This run uses the ASAP7 PDK with modified .lib files. The gates' delay, capacitance and power values were changed, so the results differ from those of the original ASAP7. The other PDK files (.lef, .gds, wire RC) are unchanged.

<file path="src/rtl/fetch_pc_ctrl_pkg.sv">
// Shared types and constants for the fetch-stage PC controller.
// Exception codes and FSM encodings live here so load/store checks can reuse them.
package fetch_pc_ctrl_pkg;

    localparam logic [4:0] EXC_NONE = 5'd0;
    localparam logic [4:0] EXC_ADEL = 5'd4;

    typedef enum logic [1:0] {
        FETCH_ISSUE = 2'd0,
        FETCH_WAIT  = 2'd1,
        FETCH_HOLD  = 2'd2
    } fetch_state_e;

    // Ordered so that a numerically larger value outranks a smaller one.
    typedef enum logic [1:0] {
        PRIO_NONE     = 2'd0,
        PRIO_REDIRECT = 2'd1,
        PRIO_ERET     = 2'd2,
        PRIO_REQ      = 2'd3
    } ev_prio_e;

endpackage

</file>
<file path="src/rtl/fetch_pc_range_chk.sv">
// Combinational illegal-address check: misaligned or outside the text window.
// Kept separate so load/store address checks can instantiate the same logic.
module fetch_pc_range_chk #(
    parameter int unsigned           ADDR_W  = 32,
    parameter logic [ADDR_W-1:0]     TEXT_LO = ADDR_W'(32'h3000),
    parameter logic [ADDR_W-1:0]     TEXT_HI = ADDR_W'(32'h6ffc)
) (
    input  logic [ADDR_W-1:0] addr,
    output logic              bad
);

    assign bad = (addr[1:0] != 2'b00) || (addr < TEXT_LO) || (addr > TEXT_HI);

endmodule

</file>
<file path="src/rtl/fetch_pc_ctrl.sv">
// Fetch-stage PC generator with ready/valid handshake to a variable-latency imem.
// Priority: Req > eret > redirect > pending target > PC+4.
module fetch_pc_ctrl
    import fetch_pc_ctrl_pkg::*;
#(
    parameter int unsigned       ADDR_W      = 32,
    parameter logic [ADDR_W-1:0] RESET_VEC   = ADDR_W'(32'h3000),
    parameter logic [ADDR_W-1:0] HANDLER_VEC = ADDR_W'(32'h4180),
    parameter logic [ADDR_W-1:0] TEXT_LO     = ADDR_W'(32'h3000),
    parameter logic [ADDR_W-1:0] TEXT_HI     = ADDR_W'(32'h6ffc)
) (
    input  logic              clk,
    input  logic              reset,
    input  logic              Req,
    input  logic              eret,
    input  logic [ADDR_W-1:0] epc,
    input  logic              redirect,
    input  logic [ADDR_W-1:0] redirectPc,
    input  logic              stall,
    output logic              imem_req,
    output logic [ADDR_W-1:0] imem_addr,
    input  logic              imem_ack,
    output logic              fetch_valid,
    output logic [ADDR_W-1:0] pcOut,
    output logic [4:0]        ExcCode
);

    fetch_state_e      state_q, state_d;
    logic [ADDR_W-1:0] pc_q, pc_d;
    logic [ADDR_W-1:0] pend_pc_q, pend_pc_d;
    ev_prio_e          pend_prio_q, pend_prio_d;

    ev_prio_e          ev_prio;
    logic [ADDR_W-1:0] ev_pc;
    logic              ev;
    logic              take_ev;
    logic              squash;
    logic [ADDR_W-1:0] sq_pc;
    logic [ADDR_W-1:0] pc_seq;
    logic              bad;
    logic              done;

    fetch_pc_range_chk #(
        .ADDR_W  (ADDR_W),
        .TEXT_LO (TEXT_LO),
        .TEXT_HI (TEXT_HI)
    ) u_range_chk (
        .addr (pc_q),
        .bad  (bad)
    );

    always_comb begin
        ev_prio = PRIO_NONE;
        ev_pc   = pc_q;
        if (Req) begin
            ev_prio = PRIO_REQ;
            ev_pc   = HANDLER_VEC;
        end else if (eret) begin
            ev_prio = PRIO_ERET;
            ev_pc   = epc;
        end else if (redirect) begin
            ev_prio = PRIO_REDIRECT;
            ev_pc   = redirectPc;
        end
    end

    // A new event replaces the latched one unless the latched one outranks it.
    assign ev      = (ev_prio != PRIO_NONE);
    assign take_ev = ev && (ev_prio >= pend_prio_q);
    assign squash  = ev || (pend_prio_q != PRIO_NONE);
    assign sq_pc   = take_ev ? ev_pc : pend_pc_q;
    assign pc_seq  = pc_q + ADDR_W'(4);

    always_comb begin
        state_d     = state_q;
        pc_d        = pc_q;
        pend_pc_d   = pend_pc_q;
        pend_prio_d = pend_prio_q;
        imem_req    = 1'b0;
        fetch_valid = 1'b0;
        done        = 1'b0;

        case (state_q)
            FETCH_ISSUE: begin
                if (bad) begin
                    done = 1'b1;
                end else begin
                    imem_req = 1'b1;
                    done     = imem_ack;
                    if (!imem_ack) begin
                        if (ev) begin
                            pc_d    = ev_pc;
                            state_d = FETCH_ISSUE;
                        end else begin
                            state_d = FETCH_WAIT;
                        end
                    end
                end
            end
            FETCH_WAIT: begin
                imem_req = 1'b1;
                done     = imem_ack;
                if (!imem_ack && take_ev) begin
                    pend_pc_d   = ev_pc;
                    pend_prio_d = ev_prio;
                end
            end
            FETCH_HOLD: begin
                if (ev) begin
                    pc_d    = ev_pc;
                    state_d = FETCH_ISSUE;
                end else begin
                    fetch_valid = 1'b1;
                    if (!stall) begin
                        pc_d    = pc_seq;
                        state_d = FETCH_ISSUE;
                    end
                end
            end
            default: state_d = FETCH_ISSUE;
        endcase

        if (done) begin
            pend_prio_d = PRIO_NONE;
            if (squash) begin
                pc_d    = sq_pc;
                state_d = FETCH_ISSUE;
            end else begin
                fetch_valid = 1'b1;
                if (stall) begin
                    state_d = FETCH_HOLD;
                end else begin
                    pc_d    = pc_seq;
                    state_d = FETCH_ISSUE;
                end
            end
        end

        if (reset) begin
            imem_req    = 1'b0;
            fetch_valid = 1'b0;
        end
    end

    always_ff @(posedge clk) begin
        if (reset) begin
            state_q     <= FETCH_ISSUE;
            pc_q        <= RESET_VEC;
            pend_pc_q   <= RESET_VEC;
            pend_prio_q <= PRIO_NONE;
        end else begin
            state_q     <= state_d;
            pc_q        <= pc_d;
            pend_pc_q   <= pend_pc_d;
            pend_prio_q <= pend_prio_d;
        end
    end

    assign pcOut     = pc_q;
    assign imem_addr = pc_q;
    assign ExcCode   = bad ? EXC_ADEL : EXC_NONE;

endmodule

</file>
<file path="config.mk">
export PLATFORM = asap7
export DESIGN_NAME = fetch_pc_ctrl
export DESIGN_NICKNAME = d
export VERILOG_FILES = /design/src/rtl/fetch_pc_ctrl_pkg.sv /design/src/rtl/fetch_pc_range_chk.sv /design/src/rtl/fetch_pc_ctrl.sv
export SDC_FILE = /design/constraint.sdc
export NUM_CORES = 1
export LEC_CHECK = 0
export BC_NLDM_LIB_FILES = /design/modified/asap7sc7p5t_AO_RVT_FF_nldm_211120.lib /design/modified/asap7sc7p5t_INVBUF_RVT_FF_nldm_220122.lib /design/modified/asap7sc7p5t_OA_RVT_FF_nldm_211120.lib /design/modified/asap7sc7p5t_SIMPLE_RVT_FF_nldm_211120.lib /design/modified/asap7sc7p5t_SEQ_RVT_FF_nldm_220123.lib
export BUFFER_PORTS_ARGS = -buffer_cell BUFx2_ASAP7_75t_R
export CAP_MARGIN = 20
export CORE_MARGIN = 3
export CORE_UTILIZATION = 47
export CORNER = BC
export DETAILED_ROUTE_END_ITERATION = 8
export PLACE_DENSITY = 0.78
export SYNTH_ARGS = -nofsm -noshare
export SYNTH_HDL_FRONTEND = slang
export SYNTH_SLANG_ARGS = --single-unit
export TNS_END_PERCENT = 50
</file>
<file path="constraint.sdc">
# times in ps, capacitances in fF
create_clock -name clk -period 390 [get_ports clk]
set_input_delay 19.5 -clock clk [delete_from_list [all_inputs] [get_ports clk]]
set_output_delay 19.5 -clock clk [all_outputs]
set_load 5 [all_outputs]
</file>
<file path="asap7_excerpts/config.mk">
# Some lines of asap7/config.mk
# A value set with ?= is a default, which the design's own settings replace.
export DONT_USE_CELLS          = *x1p*_ASAP7* *xp*_ASAP7*
export DONT_USE_CELLS          += SDF* ICG*
export MIN_ROUTING_LAYER       ?= M2
export MIN_CLK_ROUTING_LAYER   ?= M4
export MAX_ROUTING_LAYER       ?= M7
</file>
<file path="asap7_excerpts/tech.lef">
# Some lines of asap7/lef/asap7_tech_1x_201209.lef
LAYER M2
  TYPE ROUTING ;
  DIRECTION HORIZONTAL ;
  WIDTH 0.018 ;
  PITCH 0.045 0.036 ;
END M2
LAYER M3
  TYPE ROUTING ;
  DIRECTION VERTICAL ;
  PITCH 0.036 ;
  WIDTH 0.018 ;
END M3
LAYER M4
  TYPE ROUTING ;
  DIRECTION HORIZONTAL ;
  PITCH 0.048 ;
  WIDTH 0.024 ;
END M4
LAYER M5
  TYPE ROUTING ;
  DIRECTION VERTICAL ;
  PITCH 0.048 ;
  WIDTH 0.024 ;
END M5
LAYER M6
  TYPE ROUTING ;
  DIRECTION HORIZONTAL ;
  PITCH 0.064 ;
  WIDTH 0.032 ;
END M6
LAYER M7
  TYPE ROUTING ;
  DIRECTION VERTICAL ;
  PITCH 0.064 ;
  WIDTH 0.032 ;
  TYPE ROUTING ;
  DIRECTION VERTICAL ;
END M7
# Some lines of asap7/lef/asap7sc7p5t_28_R_1x_220121a.lef
SITE asap7sc7p5t
  CLASS CORE ;
  SIZE 0.054 BY 0.270 ;
END asap7sc7p5t
</file>
<file path="asap7_excerpts/setRC.tcl">
# Some lines of asap7/setRC.tcl
# Resistance in kohm and capacitance in fF, per um of wire. Final timing uses extracted values instead.
set_layer_rc -layer M2 -resistance 4.62311E-02 -capacitance 1.84542E-01
set_layer_rc -layer M3 -resistance 3.63251E-02 -capacitance 1.53955E-01
set_layer_rc -layer M4 -resistance 2.03083E-02 -capacitance 1.89434E-01
set_layer_rc -layer M5 -resistance 1.93005E-02 -capacitance 1.71593E-01
set_layer_rc -layer M6 -resistance 1.18619E-02 -capacitance 1.76146E-01
set_layer_rc -layer M7 -resistance 1.25311E-02 -capacitance 1.47030E-01
set_wire_rc -signal -resistance 3.23151E-02 -capacitance 1.73323E-01
set_wire_rc -clock -resistance 5.13971E-02 -capacitance 1.44549E-01
</file>
<file path="asap7_excerpts/modified/cells.lib">
/* modified .lib: these are not the original PDK's values */
/* Excerpt of the modified library that the flow read. Cells: for some kinds of gate, the type with
   the most total area after synthesis of the first run. Some cells of the worst setup path after
   synthesis of the first run are included. Delay tables are given for some arcs of that path, cut
   to the rows and columns near its slews and loads. Further tables are examples, with their first
   few index points only. Units and nominal conditions, the same in each file, are given once. Other
   cells, attributes and tables are omitted. */
/* /design/modified/asap7sc7p5t_AO_RVT_FF_nldm_211120.lib (modified) */
library (asap7sc7p5t_AO_RVT_FF_nldm_211120) {
  delay_model : table_lookup;
  capacitive_load_unit (1,ff);
  leakage_power_unit : "1pW";
  time_unit : "1ps";
  voltage_unit : "1V";
  input_threshold_pct_fall : 50;
  input_threshold_pct_rise : 50;
  nom_voltage : 0.77;
  output_threshold_pct_fall : 50;
  output_threshold_pct_rise : 50;
  slew_lower_threshold_pct_fall : 10;
  slew_lower_threshold_pct_rise : 10;
  slew_upper_threshold_pct_fall : 90;
  slew_upper_threshold_pct_rise : 90;
  lu_table_template (delay_template_7x7_x1) {
    variable_1 : input_net_transition;
    variable_2 : total_output_net_capacitance;
  }
  cell (AO21x1_ASAP7_75t_R) {
    area : 0.08748;
    leakage_power () {
      value : 90.2166;
    }
    pin (Y) {
      direction : output;
      function : "(A1 * A2) + (B)";
      max_capacitance : 46.08;
      timing () {
        related_pin : "A1";
        timing_sense : positive_unate;
        timing_type : combinational;
        cell_rise (delay_template_7x7_x1) {
          index_1 ("5, 10, 20");
          index_2 ("0.72, 1.44, 2.88");
          values ( \
            "12.6747, 15.0129, 19.201", \
            "13.5772, 15.9192, 20.1017", \
            "15.0714, 17.4562, 21.6833" \
          );
        }
      }
    }
    pin (A1) {
      direction : input;
      capacitance : 0.644808;
    }
    pin (A2) {
      direction : input;
      capacitance : 0.65954;
    }
    pin (B) {
      direction : input;
      capacitance : 0.659842;
    }
  }
}
/* /design/modified/asap7sc7p5t_INVBUF_RVT_FF_nldm_220122.lib (modified) */
library (asap7sc7p5t_INVBUF_RVT_FF_nldm_211120) {
  lu_table_template (delay_template_7x7_x1) {
    variable_1 : input_net_transition;
    variable_2 : total_output_net_capacitance;
  }
  power_lut_template (power_template_7x7_x1) {
    variable_1 : input_transition_time;
    variable_2 : total_output_net_capacitance;
  }
  cell (BUFx2_ASAP7_75t_R) {
    area : 0.0729;
    leakage_power () {
      value : 86.1088;
    }
    pin (Y) {
      direction : output;
      function : "A";
      max_capacitance : 92.16;
      internal_power () {
        related_pin : "A";
        rise_power (power_template_7x7_x1) {
          index_1 ("5, 10, 20");
          index_2 ("1.44, 2.88, 5.76");
          values ( \
            "0.245585, 0.256792, 0.268687", \
            "0.238234, 0.247992, 0.259316", \
            "0.231992, 0.23881, 0.244876" \
          );
        }
      }
    }
    pin (A) {
      direction : input;
      capacitance : 0.559731;
    }
  }
  cell (BUFx6f_ASAP7_75t_R) {
    area : 0.1458;
    pin (Y) {
      direction : output;
      function : "A";
      max_capacitance : 184.32;
      timing () {
        related_pin : "A";
        timing_sense : positive_unate;
        timing_type : combinational;
        cell_fall (delay_template_7x7_x1) {
          index_1 ("10, 20");
          index_2 ("2.88, 5.76, 11.52");
          values ( \
            "19.914, 22.3263, 26.4401", \
            "24.4965, 26.9462, 30.9846" \
          );
        }
      }
    }
    pin (A) {
      direction : input;
      capacitance : 1.29317;
    }
  }
  cell (INVx1_ASAP7_75t_R) {
    area : 0.04374;
    leakage_power () {
      value : 22.179;
    }
    pin (Y) {
      direction : output;
      function : "!A";
      max_capacitance : 46.08;
      timing () {
        related_pin : "A";
        timing_sense : negative_unate;
        timing_type : combinational;
        cell_rise (delay_template_7x7_x1) {
          index_1 ("5, 10, 20");
          index_2 ("0.72, 1.44, 2.88");
          values ( \
            "5.76583, 7.9582, 12.2512", \
            "7.40664, 9.8251, 14.0988", \
            "9.7287, 12.9412, 18.0032" \
          );
        }
      }
    }
    pin (A) {
      direction : input;
      capacitance : 0.670042;
    }
  }
}
/* /design/modified/asap7sc7p5t_OA_RVT_FF_nldm_211120.lib (modified) */
library (asap7sc7p5t_OA_RVT_FF_nldm_211120) {
  lu_table_template (delay_template_7x7_x1) {
    variable_1 : input_net_transition;
    variable_2 : total_output_net_capacitance;
  }
  power_lut_template (power_template_7x7_x1) {
    variable_1 : input_transition_time;
    variable_2 : total_output_net_capacitance;
  }
  cell (OA211x2_ASAP7_75t_R) {
    area : 0.11664;
    leakage_power () {
      value : 75.8103;
    }
    pin (Y) {
      direction : output;
      function : "(A1 * B * C) + (A2 * B * C)";
      max_capacitance : 92.16;
      timing () {
        related_pin : "A1";
        timing_sense : positive_unate;
        timing_type : combinational;
        cell_fall (delay_template_7x7_x1) {
          index_1 ("5, 10");
          index_2 ("1.44, 2.88");
          values ( \
            "35.9742, 40.4567", \
            "37.645, 42.1493" \
          );
        }
      }
      timing () {
        related_pin : "A2";
        timing_sense : positive_unate;
        timing_type : combinational;
        cell_fall (delay_template_7x7_x1) {
          index_1 ("10, 20");
          index_2 ("1.44, 2.88, 5.76");
          values ( \
            "37.9276, 42.4132, 49.7414", \
            "42.8529, 47.339, 54.5869" \
          );
        }
      }
      internal_power () {
        related_pin : "C";
        when : "(!A1 * A2 * B)";
        rise_power (power_template_7x7_x1) {
          index_1 ("5, 10, 20");
          index_2 ("1.44, 2.88, 5.76");
          values ( \
            "0.275733, 0.282941, 0.294036", \
            "0.273176, 0.28014, 0.29133", \
            "0.270002, 0.275886, 0.279317" \
          );
        }
      }
    }
    pin (A1) {
      direction : input;
      capacitance : 0.606106;
    }
    pin (A2) {
      direction : input;
      capacitance : 0.638869;
    }
    pin (B) {
      direction : input;
      capacitance : 0.489459;
    }
    pin (C) {
      direction : input;
      capacitance : 0.500932;
    }
  }
}
/* /design/modified/asap7sc7p5t_SIMPLE_RVT_FF_nldm_211120.lib (modified) */
library (asap7sc7p5t_SIMPLE_RVT_FF_nldm_250407) {
  lu_table_template (delay_template_7x7) {
    variable_1 : input_net_transition;
    variable_2 : total_output_net_capacitance;
  }
  cell (AND2x2_ASAP7_75t_R) {
    area : 0.08748;
    cell_leakage_power : 130.687;
    leakage_power () {
      value : 130.687;
    }
    pin (Y) {
      direction : output;
      function : "(A * B)";
      max_capacitance : 92.16;
      timing () {
        related_pin : "A";
        timing_sense : positive_unate;
        timing_type : combinational;
        cell_rise (delay_template_7x7) {
          index_1 ("5, 10");
          index_2 ("1.44, 2.88, 5.76");
          values ( \
            "16.2724, 19.0587, 23.8651", \
            "17.3585, 20.1422, 24.9423" \
          );
        }
      }
    }
    pin (A) {
      direction : input;
      capacitance : 0.548561;
    }
    pin (B) {
      direction : input;
      capacitance : 0.559701;
    }
  }
  cell (NAND2x1_ASAP7_75t_R) {
    area : 0.08748;
    cell_leakage_power : 64.9903;
    leakage_power () {
      value : 64.9903;
    }
    pin (Y) {
      direction : output;
      function : "(!A) + (!B)";
      max_capacitance : 46.08;
      timing () {
        related_pin : "A";
        timing_sense : negative_unate;
        timing_type : combinational;
        cell_rise (delay_template_7x7) {
          index_1 ("5, 10");
          index_2 ("0.72, 1.44");
          values ( \
            "6.82435, 8.58634", \
            "8.2667, 10.0392" \
          );
        }
      }
    }
    pin (A) {
      direction : input;
      capacitance : 0.981872;
    }
    pin (B) {
      direction : input;
      capacitance : 0.9833;
    }
  }
  cell (NOR2x1_ASAP7_75t_R) {
    area : 0.08748;
    cell_leakage_power : 35.7809;
    leakage_power () {
      value : 35.7809;
    }
    pin (Y) {
      direction : output;
      function : "(!A * !B)";
      max_capacitance : 46.08;
      timing () {
        related_pin : "A";
        timing_sense : negative_unate;
        timing_type : combinational;
        cell_rise (delay_template_7x7) {
          index_1 ("5, 10, 20");
          index_2 ("0.72, 1.44, 2.88");
          values ( \
            "10.228, 13.0756, 18.6453", \
            "12.0652, 15.0037, 20.6012", \
            "14.432, 17.9356, 24.1553" \
          );
        }
      }
    }
    pin (A) {
      direction : input;
      capacitance : 1.20928;
    }
    pin (B) {
      direction : input;
      capacitance : 1.22565;
    }
  }
  cell (OR3x1_ASAP7_75t_R) {
    area : 0.08748;
    cell_leakage_power : 49.5086;
    leakage_power () {
      value : 49.5086;
    }
    pin (Y) {
      direction : output;
      function : "(A) + (B) + (C)";
      max_capacitance : 46.08;
      timing () {
        related_pin : "B";
        timing_sense : positive_unate;
        timing_type : combinational;
        cell_fall (delay_template_7x7) {
          index_1 ("5, 10, 20, 40");
          index_2 ("0.72, 1.44, 2.88");
          values ( \
            "22.6759, 25.7021, 30.7268", \
            "23.9243, 26.9425, 31.9611", \
            "26.5203, 29.536, 34.5654", \
            "30.6653, 33.7802, 38.9743" \
          );
        }
      }
    }
    pin (A) {
      direction : input;
      capacitance : 0.705991;
    }
    pin (B) {
      direction : input;
      capacitance : 0.662242;
    }
    pin (C) {
      direction : input;
      capacitance : 0.697969;
    }
  }
  cell (OR4x1_ASAP7_75t_R) {
    area : 0.10206;
    pin (Y) {
      direction : output;
      function : "(A) + (B) + (C) + (D)";
      max_capacitance : 46.08;
      timing () {
        related_pin : "A";
        timing_sense : positive_unate;
        timing_type : combinational;
        cell_fall (delay_template_7x7) {
          index_1 ("10, 20");
          index_2 ("0.72, 1.44");
          values ( \
            "26.8439, 30.2409", \
            "30.0355, 33.4159" \
          );
        }
      }
    }
    pin (A) {
      direction : input;
      capacitance : 0.709484;
    }
    pin (B) {
      direction : input;
      capacitance : 0.662737;
    }
    pin (C) {
      direction : input;
      capacitance : 0.661321;
    }
    pin (D) {
      direction : input;
      capacitance : 0.680878;
    }
  }
  cell (OR5x1_ASAP7_75t_R) {
    area : 0.11664;
    pin (Y) {
      direction : output;
      function : "(A) + (B) + (C) + (D) + (E)";
      max_capacitance : 46.08;
      timing () {
        related_pin : "D";
        timing_sense : positive_unate;
        timing_type : combinational;
        cell_fall (delay_template_7x7) {
          index_1 ("10, 20, 40");
          index_2 ("0.72, 1.44");
          values ( \
            "37.6996, 41.448", \
            "39.6505, 43.3987", \
            "42.9427, 46.725" \
          );
        }
      }
    }
    pin (A) {
      direction : input;
      capacitance : 0.612727;
    }
    pin (B) {
      direction : input;
      capacitance : 0.564276;
    }
    pin (C) {
      direction : input;
      capacitance : 0.562112;
    }
    pin (D) {
      direction : input;
      capacitance : 0.56255;
    }
    pin (E) {
      direction : input;
      capacitance : 0.606581;
    }
  }
  cell (TIELOx1_ASAP7_75t_R) {
    area : 0.04374;
    cell_leakage_power : 1.78769;
    leakage_power () {
      value : 1.78769;
    }
    pin (L) {
      direction : output;
      function : "0";
    }
  }
  cell (XNOR2x2_ASAP7_75t_R) {
    area : 0.16038;
    cell_leakage_power : 128.123;
    leakage_power () {
      value : 128.123;
    }
    pin (Y) {
      direction : output;
      function : "(A * B) + (!A * !B)";
      max_capacitance : 92.16;
      timing () {
        related_pin : "A";
        timing_sense : non_unate;
        timing_type : combinational;
        cell_rise (delay_template_7x7) {
          index_1 ("5, 10");
          index_2 ("1.44, 2.88, 5.76");
          values ( \
            "30.2735, 33.5839, 39.5273", \
            "31.9604, 35.2787, 41.2161" \
          );
        }
      }
    }
    pin (A) {
      direction : input;
      capacitance : 1.02813;
    }
    pin (B) {
      direction : input;
      capacitance : 0.963623;
    }
  }
}
/* /design/modified/asap7sc7p5t_SEQ_RVT_FF_nldm_220123.lib (modified) */
library (asap7sc7p5t_SEQ_RVT_FF_nldm_220123) {
  lu_table_template (delay_template_7x7) {
    variable_1 : input_net_transition;
    variable_2 : total_output_net_capacitance;
  }
  power_lut_template (passive_power_template_7x1) {
    variable_1 : input_transition_time;
  }
  cell (DFFHQNx1_ASAP7_75t_R) {
    area : 0.2916;
    leakage_power () {
      value : 212.484;
    }
    pin (QN) {
      direction : output;
      function : "IQN";
      max_capacitance : 46.08;
      timing () {
        related_pin : "CLK";
        timing_sense : non_unate;
        timing_type : rising_edge;
        cell_fall (delay_template_7x7) {
          index_1 ("5, 10, 20");
          index_2 ("0.72, 1.44");
          values ( \
            "36.7319, 40.7995", \
            "38.4704, 42.5415", \
            "41.5655, 45.6377" \
          );
        }
      }
    }
    pin (CLK) {
      direction : input;
      capacitance : 0.662953;
      internal_power () {
        when : "(!D * !QN)";
        fall_power (passive_power_template_7x1) {
          index_1 ("5, 10, 20");
          values ( \
            "0.781034, 0.774729, 0.769118" \
          );
        }
      }
    }
    pin (D) {
      direction : input;
      capacitance : 0.789114;
    }
    ff (IQN,IQNN) {
      clocked_on : "CLK";
      next_state : "!D";
    }
  }
}
</file>
The following results are with the modified .lib, not the original.
# The excerpt's cells in the synthesized netlist of the first run
synth_cells_by_type:
  columns: ["lib_cell", "count", "total_area_um2"]
  rows:
  - ["DFFHQNx1", 68, 19.829]
  - ["OA211x2", 74, 8.631]
  - ["BUFx2", 102, 7.436]
  - ["NAND2x1", 85, 7.436]
  - ["OR3x1", 74, 6.474]
  - ["NOR2x1", 54, 4.724]
  - ["AO21x1", 48, 4.199]
  - ["INVx1", 66, 2.887]
  - ["XNOR2x2", 16, 2.566]
  - ["AND2x2", 27, 2.362]
  - ["OR4x1", 15, 1.531]
  - ["BUFx6f", 5, 0.729]
  - ["OR5x1", 5, 0.583]
  - ["TIELOx1", 1, 0.044]
  - ["other types (29)", 215, 27.410]
  - ["all cells", 855, 96.840]

# Slew, load and delay along the worst setup path after synthesis of the first run
# No wires, ideal clock.
synth_path_start:
  path_type: "reg-to-reg"
  launch_clock_arrival_ps: 0.0
synth_path_arcs:
  columns: ["lib_cell", "pins", "edges", "input_transition_ps", "fanout", "output_load_fF", "cell_delay_ps"]
  rows:
  - ["DFFHQNx1", "CLK to QN", "rise to fall", 0.0, 1, 1.29, 38.2]
  - ["BUFx6f", "A to Y", "fall to fall", 18.7, 7, 5.11, 25.8]
  - ["OR4x1", "A to Y", "fall to fall", 12.0, 1, 1.29, 30.2]
  - ["BUFx6f", "A to Y", "fall to fall", 16.0, 8, 7.49, 26.3]
  - ["OR3x1", "B to Y", "fall to fall", 14.9, 1, 1.29, 27.6]
  - ["BUFx6f", "A to Y", "fall to fall", 13.5, 9, 8.68, 26.0]
  - ["OA211x2", "A2 to Y", "fall to fall", 16.2, 1, 0.66, 38.6]
  - ["OR3x1", "B to Y", "fall to fall", 15.4, 1, 0.61, 24.9]
  - ["OA211x2", "A1 to Y", "fall to fall", 9.7, 1, 0.56, 34.8]
  - ["OR5x1", "D to Y", "fall to fall", 14.6, 1, 0.79, 38.9]
synth_capture:
  arrival_time_ps: 311.2
  t_required_ps: 376.6
  setup_slack_ps: 65.3

The following results are with the modified .lib, not the original.
==> metrics.csv, run 1 <==
metric,value,unit
status,"finished, final reports clean",
vdd.ir_drop.worst,2.561,mV
hp-class,primary input to flop,
drtPass1Iterations,6,
crit_family,simple AND/OR/NAND/NOR gates,
syn2layout_area_growth,10.81,%
dp_hpwl,2.352,mm
timing.final.crit_share,94.59,%
slowest_delay,68,ps
pin_count,142,
clkTransAtPathRegs,29,ps
vias_per_cell,8.394,
worstPathCellList,AND4x1 > AND4x1 > AO21x2 > OA21x2 > NOR2x1 > BUFx2,
numPortBuffers,137,
crit_top_cell,AND4x1,
grt_overflow,0,
synth_top_area_share,20.48,%
maxSlewHeadroom,55.14,%
die_h,20.35,microns
end_kind,output port,
cp_slowest_cell,DFFHQNx2,
whs,6.206,ps
grt_max_degree,47,
wl_per_cell,2.872,microns
fin_skew,4.925,ps
max-cap-violations,0,
rows,52,
layout.cells.non_filler,1046,
clock_latency,77,ps
p_total,0.8521,mW
cts_tree,done,
synth_ff_type,DFFHQNx1,
antenna_left,0,
core_region_area,200.9,sq um
synth_top_cell_by_area,DFFHQNx1,
clock-sinks,68,
path_buf_inv,1,
cts_buffers,9,
worst-endpoint-arrival,349,ps
final.setup.tns,0,ps
fmax,2.711,GHz
post-synth-top-count-cell,BUFx2,
die_area,414.3,sq um
dpl.cell_count,1025,
netlist_area,96.84,sq um
yosysWarningCount,1,
crit_path_start_kind,flop,
grt_setup_unrepaired,no,
drive_above_1_share,44.37,%
min_period,368.9,ps
power.density,7940,mW/mm^2
synth_area_leaders,"DFFHQNx1 (20%), OA211x2 (8.9%), BUFx2 (7.7%)",
nNetsFinal,1009,
slew_viol_final,0,
async_flop_share,0,%
vias,8780,
max-clock-path-buffers,2,
grt_pass1_wl,4.358,mm
final-hold-violation-count,0,
crit_fanout,9,
grt_pass1_vias,7592,
postSynthAreaPerCell,0.1133,sq um
ys_types,43,
drt_iter0_drc,257,
n_antenna_cell,0,
crit_required,371,ps
die_x,20.35,microns
leakage,69.48,nW
synth_common_cells,"BUFx2 (102), NAND2x1 (85), OA211x2 (74), OR3x1 (74), DFFHQNx1 (68)",
start_util,48.20,%
htree_levels,3,
path_class,flop to output port,
drc,0,
grt_use_total,8.344,%
tightest_slew,143.6,ps
gp_congestion,0.6433,
ys_seq_elements,68,
synth_cells,855,
seq_area_frac_synth,20.48,%
setup_viol,0,
wl,3.004,mm
cts-root-buf,BUFx4,
[layer usage]
layer / track usage, % / vias to the layer above / wire, microns
M1: - / 3194 / -
M3: 15.85 / 901 / 1332
M6: 0 / 0 / 1
M2: 18.09 / 4551 / 976
M7: 0 / - / 0
M5: 3.115 / 4 / 176
M4: 3.692 / 130 / 516
[logic make-up after synthesis]
| logic type | count (synthesis) | synth area share, % |
|---|---|---|
| buffers and inverters | 187 | 12.77 |
| xor gates and xnor gates | 16 | 2.650 |
| AOI/OAI and AO/OA | 265 | 33.66 |
| DFF | 68 | 20.48 |
| other | 1 | 0.04517 |
| and+or+nand+nor | 318 | 30.40 |
[per-stage QoR]
step           cell area, sq um  setup slack (ps)  util, %
2_1_floorplan             96.97             65.32        -
4_1_cts                   107.1             2.818    53.30
6_report                  107.3             21.12    53.41
3_5_place_dp              105.0             38.57    52.24
3_3_place_gp              105.0             45.50    52.24
5_1_grt                   107.3             9.925    53.41
[registers in the layout, indices dropped and copies added (netlist names)]
| name | flops |
|---|---|
| imem_addr | 32 |
| pend_pc_q | 32 |
| pend_prio_q | 2 |
| state_q | 2 |
[final timing paths]
kind | from | slack [ps] | end | depth (start not counted)
hold / removal | epc[10] | 6 | imem_addr[10]$_SDFF_PP0_ | 6
hold reg to reg | pend_pc_q[31]$_SDFFE_PP0P_ | 69 | imem_addr[31]$_SDFF_PP0_ | 2
setup reg to reg | imem_addr[13]$_SDFF_PP1_ | 40 | imem_addr[20]$_SDFF_PP0_ | 7
setup / recovery | imem_addr[18]$_SDFF_PP0_ | 21 | fetch_valid | 6
[cell type report]
cell class,count,area [sq um]
clock buffer,10,1.152
inverter,67,2.960
fill,1081,93.60
sequential,68,19.90
tie,4,0.1750
timing repair buffer,189,14.80
clock inverter,5,0.6124
tap,104,3.033
multi-input combinational,599,64.68
[worst register-to-register path, delay by kind of cell, from the launching register on]
family	cells	stage delay [ps]
simple gates	3	134
xor+xnor	1	47
buf+inv	1	36
compound gates	2	56
flops	1	62
[cells in the final DEF (no fill, tap or decap), types with 6 or more instances in the layout]
master    instances
AO21x1           47
BUFx2           139
OA21x2           34
OAI21x1          13
NAND2x1          85
BUFx3            45
OR4x1            15
INVx1            66
OR2x2            15
AOI211x1          8
AO221x1           9
AND3x1           11
XNOR2x2          16
OA211x2          74
DFFHQNx1         63
OR3x1            74
NOR3x1            9
AND4x1           12
AO32x1            8
AND2x2           27
NOR2x1           53
OA22x2           14
AO222x2           6
AOI21x1          13
OAI22x1          14
BUFx4             9
[timing repair]
action | CTS | global route
pin swaps | 2 | 0
setup endpoints to repair | 1 | 1
setup buffers | 2 | 2
hold endpoints to repair | 1 | 0
resized for setup | 3 | 3
hold buffers | 2 | 0
[where the power goes]
| group | internal (mW) | leakage (nW) | switching [mW] |
|---|---|---|---|
| Sequential | 0.297 | 15.8 | 0.0149 |
| Combinational | 0.150 | 52.6 | 0.181 |
| Clock | 0.0871 | 1.10 | 0.122 |
(Power assumes the default switching activity.)
==> inputs of run 2 (changes only) <==
- ABC_AREA: unset -> 0
- CORE_UTILIZATION: 47 -> 35
- PLACE_DENSITY: 0.78 -> 0.63
The following results are with the modified .lib, not the original.
==> metrics.csv, run 2 (synthesis gave the netlist of run 1 again) <==
metric,value,unit,change
status,"finished, final reports clean",,unchanged
worst-endpoint-arrival,357,ps,was 349 ps
die_area,512.3,sq um,was 414.3 sq um
htree_levels,3,,unchanged
slew_viol_final,0,,unchanged
grt_pass1_vias,7625,,"was 7,592"
use_m4,3.888,%,was 3.692%
die_x,22.63,microns,was 20.35 microns
pin_count,142,,unchanged
grt_pass1_wl,4.620,mm,was 4.358 mm
cts_buffers,9,,unchanged
drc,0,,unchanged
grt-busiest-layer,M2,,unchanged
clock-sinks,68,,unchanged
drtPass1Iterations,4,,was 6
grt_max_degree,41,,was 47
layout_common_cells,"BUFx2 (139), NAND2x1 (85), OR3x1 (74), OA211x2 (74), INVx1 (67)",,"was BUFx2 (139), NAND2x1 (85), OR3x1 (74), OA211x2 (74), INVx1 (66)"
finalWorstSetupSlack,13.54,ps,was 21.12 ps
final-hold-violation-count,0,,unchanged
layout.cells.non_filler,1070,,"was 1,046"
vdd.ir_drop.worst,2.354,mV,was 2.561 mV
dpl.cell_count,1050,,"was 1,025"
path_class,flop to output port,,unchanged
gr-usage-m2,16.25,%,was 18.09%
wl,3.204,mm,was 3.004 mm
pre_cts_ws,29.56,ps,was 38.57 ps
drive_above_1_share,44.42,%,was 44.37%
timing.final.crit_share,96.53,%,was 94.59%
crit_required,371,ps,about the same
numPortBuffers,137,,unchanged
whs,9.909,ps,was 6.206 ps
cts-root-buf,BUFx4,,unchanged
crit_path_start_kind,flop,,unchanged
final_common_cell,BUFx2,,unchanged
min_period,376.5,ps,was 368.9 ps
die_h,22.63,microns,was 20.35 microns
nNetsFinal,1016,,"was 1,009"
gp_congestion,0.6237,,was 0.6433
power_switching,0.3196,mW,was 0.3184 mW
use_m3,12.95,%,was 15.85%
antenna_left,0,,unchanged
grt_setup_unrepaired,no,,unchanged
switching_share,37.39,%,was 37.36%
clock_latency,77,ps,about the same
worstPathCellList,OAI21x1 > AND4x1 > AO21x2 > OA21x2 > NOR2x1 > BUFx2,,was AND4x1 > AND4x1 > AO21x2 > OA21x2 > NOR2x1 > BUFx2
syn2layout_area_growth,11.64,%,was 10.81%
end_kind,output port,,unchanged
cp_slowest_cell,DFFHQNx2,,unchanged
grt_use_total,7.268,%,was 8.344%
combPwrFrac,39.3,%,was 38.9%
n_antenna_cell,0,,unchanged
wl_per_cell,2.994,microns,was 2.872 microns
slowest_delay,64,ps,was 68 ps
grt_overflow,0,,unchanged
maxSlewHeadroom,29.27,%,was 55.14%
drt_iter0_drc,203,,was 257
core_region_area,268.6,sq um,was 200.9 sq um
crit_fanout,11,,was 9
max-clock-path-buffers,2,,unchanged
p_int,0.5352,mW,was 0.5336 mW
fmax,2.656,GHz,was 2.711 GHz
final.setup.tns,0,ps,unchanged
power_frac_clock,24.6,%,about the same
p_seq_share,36.1,%,was 36.5%
clkTransAtPathRegs,31,ps,was 29 ps
fin_skew,5.229,ps,was 4.925 ps
setup_viol,0,,unchanged
start_util,36.06,%,was 48.20%
rows,60,,was 52
vias_per_cell,8.173,,was 8.394
max-cap-violations,0,,unchanged
vias,8745,,"was 8,780"
cts_tree,done,,unchanged
leakage,69.84,nW,was 69.48 nW
dp_hpwl,2.514,mm,was 2.352 mm
tightest_slew,226.3,ps,was 143.6 ps
power.density,7908,mW/mm^2,was 7940 mW/mm^2
hp-class,primary input to flop,,unchanged
[run 2: cell types whose count changed in the layout (fill, tap and decap cells not counted)]
cell,before,now
BUFx6f,5,4
INVx5,0,1
BUFx3,45,53
CKINVDCx5p33,1,0
INVx1,66,67
DFFHQNx1,63,66
DFFHQNx2,5,2
[run 2: per-layer routing]
layer | wire length (microns) | part of all wire [%]
M4 | 508 | 16
M2 | 1158 | 36
M3 | 1354 | 42
M5 | 182 | 5.7
M6 | 0 | 0
M7 | 0 | 0
[run 2: final timing paths]
check                                 start                         to  slack, ps  cells past startpoint
setup / recovery   imem_addr[13]$_SDFF_PP1_                fetch_valid         14                      6
hold / removal                      epc[16]   imem_addr[16]$_SDFF_PP0_         10                      6
setup reg to reg   imem_addr[14]$_SDFF_PP0_   imem_addr[20]$_SDFF_PP0_         34                      7
hold reg to reg   imem_addr[1]$_SDFFE_PP0P_  imem_addr[1]$_SDFFE_PP0P_         69                      1
[run 2: per-stage QoR]
| step | utilization, % | total power, mW | cell area (sq um) |
|---|---|---|---|
| after floorplan | - | 0.5884 | 96.97 |
| after global placement | 39.53 | 0.6519 | 106.2 |
| after global routing | 40.26 | 0.8764 | 108.1 |
| final | 40.26 | 0.8549 | 108.1 |
| after CTS | 40.18 | 0.8531 | 107.9 |
| after detailed placement | 39.53 | 0.6525 | 106.2 |
[run 2: area by class of cell]
| class | instances | area (sq um) |
|---|---|---|
| multi-input cells | 599 | 64.68 |
| flip-flops and latches | 68 | 19.86 |
| repair buffers | 196 | 15.35 |
| well taps | 120 | 3.499 |
| inverters | 67 | 2.960 |
| fillers | 1407 | 160.5 |
| clock inverters | 6 | 0.4374 |
| tie cells | 4 | 0.1750 |
| clock buffers | 10 | 1.152 |
[run 2: what timing repair did]
item / in CTS / in global routing
hold buffers: 2 / 0
pin swaps: 0 / 1
setup buffers: 0 / 2
endpoints found under the setup margin: 1 / 1
resized for setup: 1 / 2
endpoints found under the hold margin: 1 / 0
[run 2: critical path: cells and delay by family (launching register included)]
kind	cells	cell delay, ps
and+or+nand+nor	2	60
DFF	1	64
AOI/OAI and AO/OA	3	109
buffers and inverters	1	42
[run 2: power by group through the flow]
stage	clock network, mW	registers (mW)	logic [mW]
final	0.210	0.309	0.336
after CTS	0.210	0.308	0.335
after global placement	0	0.319	0.333
after global routing	0.219	0.309	0.348
after detailed placement	0	0.319	0.333
after floorplan	0	0.315	0.273
